**src/rtl/cdb_arbiter_pkg.sv**
```systemverilog
`default_nettype none
// ============================================================================
// cdb_arbiter_pkg : shared CDB defines, constants and helpers  | Rev 1.0
// ============================================================================
`ifndef CDB_DEFINES_SVH
`define CDB_DEFINES_SVH
`define ROB_WIDTH   6
`define CDB_SRC_ALU 0
`define CDB_SRC_LSB 1
`define CDB_SRC_NUM 3
`endif

package cdb_arbiter_pkg;
  localparam int CDB_ROB_WIDTH = `ROB_WIDTH;
  localparam int CDB_VALUE_W   = 32;
  localparam int CDB_NUM_SRC   = `CDB_SRC_NUM;
  localparam int CDB_SRC_ALU_IDX = `CDB_SRC_ALU;
  localparam int CDB_SRC_LSB_IDX = `CDB_SRC_LSB;

  // Select width that stays legal for a single-source build.
  function automatic int sel_w(input int n);
    return (n > 1) ? $clog2(n) : 1;
  endfunction
endpackage
`default_nettype wire

```
**src/rtl/cdb_arbiter_wb_fifo.sv**
```systemverilog
`default_nettype none
// ============================================================================
// wb_fifo : single-clock writeback FIFO with synchronous flush | Rev 1.0
// ============================================================================
module wb_fifo #(
  parameter int DEPTH = 4,
  parameter int WIDTH = 38
) (
  input  logic             clk,
  input  logic             rst,
  input  logic             flush,
  input  logic             push,
  input  logic             pop,
  input  logic [WIDTH-1:0] din,
  output logic [WIDTH-1:0] dout,
  output logic             empty,
  output logic             full
);
  localparam int AW = $clog2(DEPTH);
  localparam int CW = AW + 1;

  logic [WIDTH-1:0] r_mem [DEPTH];
  logic [AW-1:0]    r_wptr;
  logic [AW-1:0]    r_rptr;
  logic [CW-1:0]    r_count;
  logic             w_do_push;
  logic             w_do_pop;

  // Full comes from the registered count, so a same-cycle pop never admits a push.
  assign full      = (r_count == CW'(DEPTH));
  assign empty     = (r_count == '0);
  assign w_do_push = push & ~full;
  assign w_do_pop  = pop & ~empty;
  assign dout      = r_mem[r_rptr];

  always_ff @(posedge clk or posedge rst) begin
    if (rst) begin
      r_wptr  <= '0;
      r_rptr  <= '0;
      r_count <= '0;
    end else if (flush) begin
      r_wptr  <= '0;
      r_rptr  <= '0;
      r_count <= '0;
    end else begin
      if (w_do_push) r_wptr <= r_wptr + AW'(1);
      if (w_do_pop)  r_rptr <= r_rptr + AW'(1);
      case ({w_do_push, w_do_pop})
        2'b10:   r_count <= r_count + CW'(1);
        2'b01:   r_count <= r_count - CW'(1);
        default: r_count <= r_count;
      endcase
    end
  end

  always_ff @(posedge clk) begin
    if (w_do_push && !flush) r_mem[r_wptr] <= din;
  end
endmodule
`default_nettype wire

```
**src/rtl/cdb_arbiter.sv**
```systemverilog
`default_nettype none
// ============================================================================
// cdb_arbiter : round-robin common-data-bus arbiter over per-source FIFOs | Rev 1.0
// ============================================================================
module cdb_arbiter
  import cdb_arbiter_pkg::*;
#(
  parameter int NUM_SRC    = CDB_NUM_SRC,
  parameter int FIFO_DEPTH = 4,
  parameter int ROB_W      = CDB_ROB_WIDTH
) (
  input  logic                       clk_in,
  input  logic                       rst_in,
  input  logic                       rdy_in,
  input  logic                       clear,
  input  logic [NUM_SRC-1:0]         src_valid,
  input  logic [NUM_SRC*ROB_W-1:0]   src_rob_id,
  input  logic [NUM_SRC*32-1:0]      src_value,
  output logic [NUM_SRC-1:0]         src_full,
  output logic                       cdb_valid,
  output logic [ROB_W-1:0]           cdb_rob_id,
  output logic [31:0]                cdb_value,
  output logic [sel_w(NUM_SRC)-1:0]  cdb_src
);
  localparam int SW = sel_w(NUM_SRC);
  localparam int EW = ROB_W + CDB_VALUE_W;

  logic [NUM_SRC-1:0] w_empty;
  logic [NUM_SRC-1:0] w_full;
  logic [NUM_SRC-1:0] w_push;
  logic [NUM_SRC-1:0] w_pop;
  logic [NUM_SRC-1:0] w_req;
  logic [NUM_SRC-1:0] w_rot;
  logic [EW-1:0]      w_head [NUM_SRC];
  logic [EW-1:0]      w_gnt_ent;
  logic [SW-1:0]      w_start;
  logic [SW-1:0]      w_off;
  logic [SW:0]        w_sum;
  logic [SW-1:0]      w_gnt;
  logic               w_any;
  logic               w_flush;

  logic               r_cdb_valid;
  logic [ROB_W-1:0]   r_cdb_rob_id;
  logic [31:0]        r_cdb_value;
  logic [SW-1:0]      r_cdb_src;
  logic [SW-1:0]      r_last_g;

  assign w_flush = rdy_in & clear;
  assign w_req   = ~w_empty;

  generate
    for (genvar i = 0; i < NUM_SRC; i++) begin : g_src
      assign w_push[i] = rdy_in & ~clear & src_valid[i];
      assign w_pop[i]  = rdy_in & ~clear & w_any & (w_gnt == SW'(i));

      wb_fifo #(.DEPTH(FIFO_DEPTH), .WIDTH(EW)) u_fifo (
        .clk   (clk_in),
        .rst   (rst_in),
        .flush (w_flush),
        .push  (w_push[i]),
        .pop   (w_pop[i]),
        .din   ({src_rob_id[i*ROB_W +: ROB_W], src_value[i*32 +: 32]}),
        .dout  (w_head[i]),
        .empty (w_empty[i]),
        .full  (w_full[i])
      );
    end
  endgenerate

  // Rotate the doubled request vector so bit 0 is the highest-priority source.
  always_comb begin
    w_start   = (r_last_g == SW'(NUM_SRC - 1)) ? '0 : r_last_g + SW'(1);
    w_rot     = NUM_SRC'({w_req, w_req} >> w_start);
    w_any     = 1'b0;
    w_off     = '0;
    for (int k = NUM_SRC - 1; k >= 0; k--) begin
      if (w_rot[k]) begin
        w_any = 1'b1;
        w_off = SW'(k);
      end
    end
    w_sum = {1'b0, w_start} + {1'b0, w_off};
    if (w_sum >= (SW+1)'(NUM_SRC)) w_sum = w_sum - (SW+1)'(NUM_SRC);
    w_gnt     = w_sum[SW-1:0];
    w_gnt_ent = '0;
    for (int i = 0; i < NUM_SRC; i++) begin
      if (w_gnt == SW'(i)) w_gnt_ent = w_head[i];
    end
  end

  always_ff @(posedge clk_in or posedge rst_in) begin
    if (rst_in) begin
      r_cdb_valid  <= 1'b0;
      r_cdb_rob_id <= '0;
      r_cdb_value  <= '0;
      r_cdb_src    <= '0;
      r_last_g     <= SW'(NUM_SRC - 1);
    end else if (rdy_in) begin
      if (clear) begin
        r_cdb_valid <= 1'b0;
        r_last_g    <= SW'(NUM_SRC - 1);
      end else if (w_any) begin
        r_cdb_valid  <= 1'b1;
        r_cdb_rob_id <= w_gnt_ent[EW-1 -: ROB_W];
        r_cdb_value  <= w_gnt_ent[CDB_VALUE_W-1:0];
        r_cdb_src    <= w_gnt;
        r_last_g     <= w_gnt;
      end else begin
        r_cdb_valid <= 1'b0;
      end
    end
  end

  assign src_full   = w_full;
  assign cdb_valid  = r_cdb_valid;
  assign cdb_rob_id = r_cdb_rob_id;
  assign cdb_value  = r_cdb_value;
  assign cdb_src    = r_cdb_src;
endmodule
`default_nettype wire
```
**config.mk**
```make
export PLATFORM = ihp-sg13g2
export DESIGN_NAME = cdb_arbiter
export DESIGN_NICKNAME = d
export VERILOG_FILES = /design/src/rtl/cdb_arbiter_pkg.sv /design/src/rtl/cdb_arbiter_wb_fifo.sv /design/src/rtl/cdb_arbiter.sv
export SDC_FILE = /design/constraint.sdc
export NUM_CORES = 1
export LEC_CHECK = 0
export BUFFER_PORTS_ARGS = -buffer_cell sg13g2_buf_1
export CAP_MARGIN = 5
export CELL_PAD_IN_SITES_DETAIL_PLACEMENT = 0
export CELL_PAD_IN_SITES_GLOBAL_PLACEMENT = 1
export CORE_AREA = 20 20 309 312
export CTS_CLUSTER_DIAMETER = 40
export CTS_CLUSTER_SIZE = 8
export DETAILED_ROUTE_END_ITERATION = 12
export DIE_AREA = 0 0 329 332
export PLACE_DENSITY = 0.93
export SLEW_MARGIN = 20
export SYNTH_ARGS = -nofsm -noshare
export SYNTH_HDL_FRONTEND = slang
export SYNTH_SLANG_ARGS = --single-unit
```
**constraint.sdc**
```tcl
create_clock -name clk_in -period 2.23 [get_ports clk_in]
set_input_delay 0.446 -clock clk_in [delete_from_list [all_inputs] [get_ports clk_in]]
set_output_delay 0.446 -clock clk_in [all_outputs]
set_load 0.1 [all_outputs]
```
==> reports/results.txt <==
time the worst path needs with I/O delays and setup -> 1850 ps
Detail Route Antenna Nets -> 0
detail-routed net length per standard cell -> 35.0 microns
mux contribution to synthesized area -> 29.6%
sum of Metal3 wire segment lengths after detailed routing -> 36,400 microns
total negative slack for setup checks -> 0 ps
area delta synth->final -> 26.0%
sequential share of the synthesized area -> 59.4%
Warnings, synthesis -> 1
RSZ-0062 raised after global routing -> no
status -> complete, but fails checks
Residual DRC -> 0
violated checks -> max-fanout violations
Data arrival, critical path -> 2050 ps
compound-cell area share of the yosys netlist -> 3.80%
total wire length after detailed routing -> 84,100 microns
Avg Synthesized Cell Area -> 27.8 sq um
H-tree lvl count -> 4
ratio of total power to cell area -> 743 mW/mm^2
worst min-delay path class -> register to register
count of max-cap constraint violations -> 0
max-fanout violation count -> 1
sum of overflow across all layers after global routing -> 0
Longest Clk Path Bufs -> 3
clock transition at the registers of the reported paths -> 20 ps
total routed wire length on the Metal2 layer -> 45,800 microns
xor/xnor cell area share of the yosys netlist -> 0.406%
share of cells above drive strength 1 -> 10.6%
global-route wire length before repair -> 125,000 microns
mapped cell area -> 0.0429 sq mm
Crit path max-delay family -> compound AO/OA/AOI/OAI gates
required time worst endpoint -> 2430 ps
standard-cell rows -> 76
cell type contributing the most total cell area after synthesis -> dfrbpq_1
basic-gate share of the synthesized area counting and, or, nand and nor cells -> 1.86%
pins over their slew limit -> 0
TritonCTS clock tree -> built
Die Outline Area -> 0.109 sq mm
share of the core filled with cells -> 65.2%
cells resized by post-CTS repair -> 0
leading cell types by total area after synthesis -> dfrbpq_1 59%, mux2_1 19%, mux4_1 10%
number of library cell types mapped by synthesis -> 37
post-CTS setup-driven buffer insertion count -> 0
total of endpoints with negative setup slack in the final report -> 0
final-layout fill cell count -> 3,494
largest family of logic cells by synthesized area -> multiplexers
total vias in the final route -> 14,500
hold buffer count at cts -> 0
Cells after Synth -> 1,541
combined buffer and inverter count along the critical path -> 3
largest net degree at the start of global routing -> 17
Port Buffers -> 164
VDD IR max -> 15.4 mV
routability congestion estimate -> 0.506
Clock Skew -> 8.39 ps
router iterations before antenna repair -> 5
overall die width -> 329 microns
wire length on Metal4 -> 1870 microns
vertical extent of the die -> 332 microns
cell with the biggest individual delay on the critical path -> o21ai_1
NumNets Final -> 2,434
global-route usage over all layers -> 9.89%
Iteration-0 DRC Markers -> 725
Worst Path Max Fanout -> 8
Skew-Pair Late Insertion Delay -> 330 ps
vias in the first global route -> 15,900
startpoint kind of the worst setup timing path -> register
transition time at the pin with the least slew margin -> 468 ps
CTS Sinks -> 520
total inserted antenna cells -> 0
root buf cell -> buf_16
maximum cell stage delay along the critical path -> 300 ps
cell breakdown of the critical path -> nor3_2, a21oi_1, o21ai_1, buf_8, buf_1, buf_1, a22oi_1, a22oi_1
HPWL reported at the end of detailed placement -> 63,000 microns
number of endpoints with negative hold slack in the final report -> 0
max_slew headroom -> 81.4%
f_max -> 0.541 GHz
initial antenna violation count -> 0
number of tap instances -> 0
initial core utilization -> 51.7%
number of storage elements in the synthesis netlist -> 520
number of buffers created by CTS -> 114
Final period util -> 83.0%
critical path capture point type -> register
leakage power of the design -> 2.29 uW
area share of the leading cell type in the synthesized netlist -> 59.4%
placeable core region -> 0.0829 sq mm
Boundary Pins -> 165
kind of critical path -> register to register
vias per inst -> 6.04
placed cells by master, fill, tap and decap left out, drive strengths merged:
cell type,instances
dfrbpq,520
nand3b,6
or2,3
nand3,12
mux2,460
nand2,24
o21ai,22
a21o,4
xnor2,6
a221oi,2
or3,3
nand2b,4
xor2,6
tiehi,456
a22oi,77
nor2,18
nor4,2
buf,497
and2,6
inv,96
mux4,114
nor2b,3
a21oi,55
nor3,5
kinds of logic after synthesis:
kind of cell / Yosys count
AND/OR/NAND/NOR: 86
XOR/XNOR: 12
AO/OA/AOI/OAI: 160
multiplexers: 574
flip-flops: 520
other: 1
buffers and inverters: 188
tightest hold or removal path, stage by stage (launching register included):
cell,delay (ps)
dfrbpq_1,170
inv_1,30
a22oi_1,60
through the flow:
stage               setup WS, ps  cells  power (uW)  instance area, sq um  hold slack, ps
floorplan                    455   1996       24700                 46200             299
global placement             250   2196       26600                 47100             284
detailed placement           222   2197       26900                 47100             297
CTS                          403   2401       40200                 54000             279
global route                 257   2401       41300                 54000             295
finish                       380   2401       40100                 54000             300
registers in the layout, indices dropped and copies added (netlist names):
signal / cells
g_src.u_fifo.r_mem: 456
cdb_value: 32
g_src.u_fifo.r_count: 9
cdb_rob_id: 6
g_src.u_fifo.r_rptr: 6
g_src.u_fifo.r_wptr: 6
cdb_src: 2
r_last_g: 2
cdb_valid: 1
synth_stat cells, drive strengths merged:
| cell | n |
|---|---|
| nor2b | 3 |
| a22oi | 77 |
| nor3 | 5 |
| nand3b | 6 |
| or2 | 3 |
| a21oi | 55 |
| buf | 144 |
| nor4 | 2 |
| and2 | 6 |
| dfrbpq | 520 |
| xnor2 | 6 |
| mux4 | 114 |
| a221oi | 2 |
| nand2b | 4 |
| xor2 | 6 |
| or3 | 3 |
| nor2 | 18 |
| nand2 | 24 |
| o21ai | 22 |
| tiehi | 1 |
| mux2 | 460 |
| inv | 44 |
| a21o | 4 |
| nand3 | 12 |
worst paths after layout:
kind | to | cells after the start | startpoint | slack, ps
hold reg to reg | cdb_value[24] | 2 | cdb_value[24] | 300
hold / removal | cdb_value[24] | 2 | cdb_value[24] | 300
setup / recovery | cdb_value[26] | 8 | g_src[2].u_fifo.r_count[0] | 380
min in group asynchronous | cdb_value[17] | 2 | rst_in | 580
setup reg to reg | cdb_value[26] | 8 | g_src[2].u_fifo.r_count[0] | 380
max in group asynchronous | g_src[2].u_fifo.r_wptr[1] | 4 | rst_in | 1130
layout make-up:
class	count	area [sq um]	share of cell area (%)
clock buffer	152	6550	12.1
clock inverter	52	399	0.739
inverter	44	241	0.447
multi-input combinational	832	15300	28.3
sequential	520	25500	47.2
tie	456	3310	6.13
timing repair buffer	345	2750	5.10
per-layer routing:
layer	GRT usage, %	vias to the layer above	part of all wire [%]
Metal5	0	-	0.0083
Metal4	0.250	4	2.2
Metal3	15.4	239	43
Metal2	24.8	6845	54
Metal1	-	7406	-
where the power goes:
part / total (uW) / switching [uW] / internal (uW)
Clock: 13200 / 3710 / 9470
Sequential: 18300 / 1310 / 17000
Combinational: 8640 / 4580 / 4060
No activity file was read; power rests on OpenSTA's default activity.
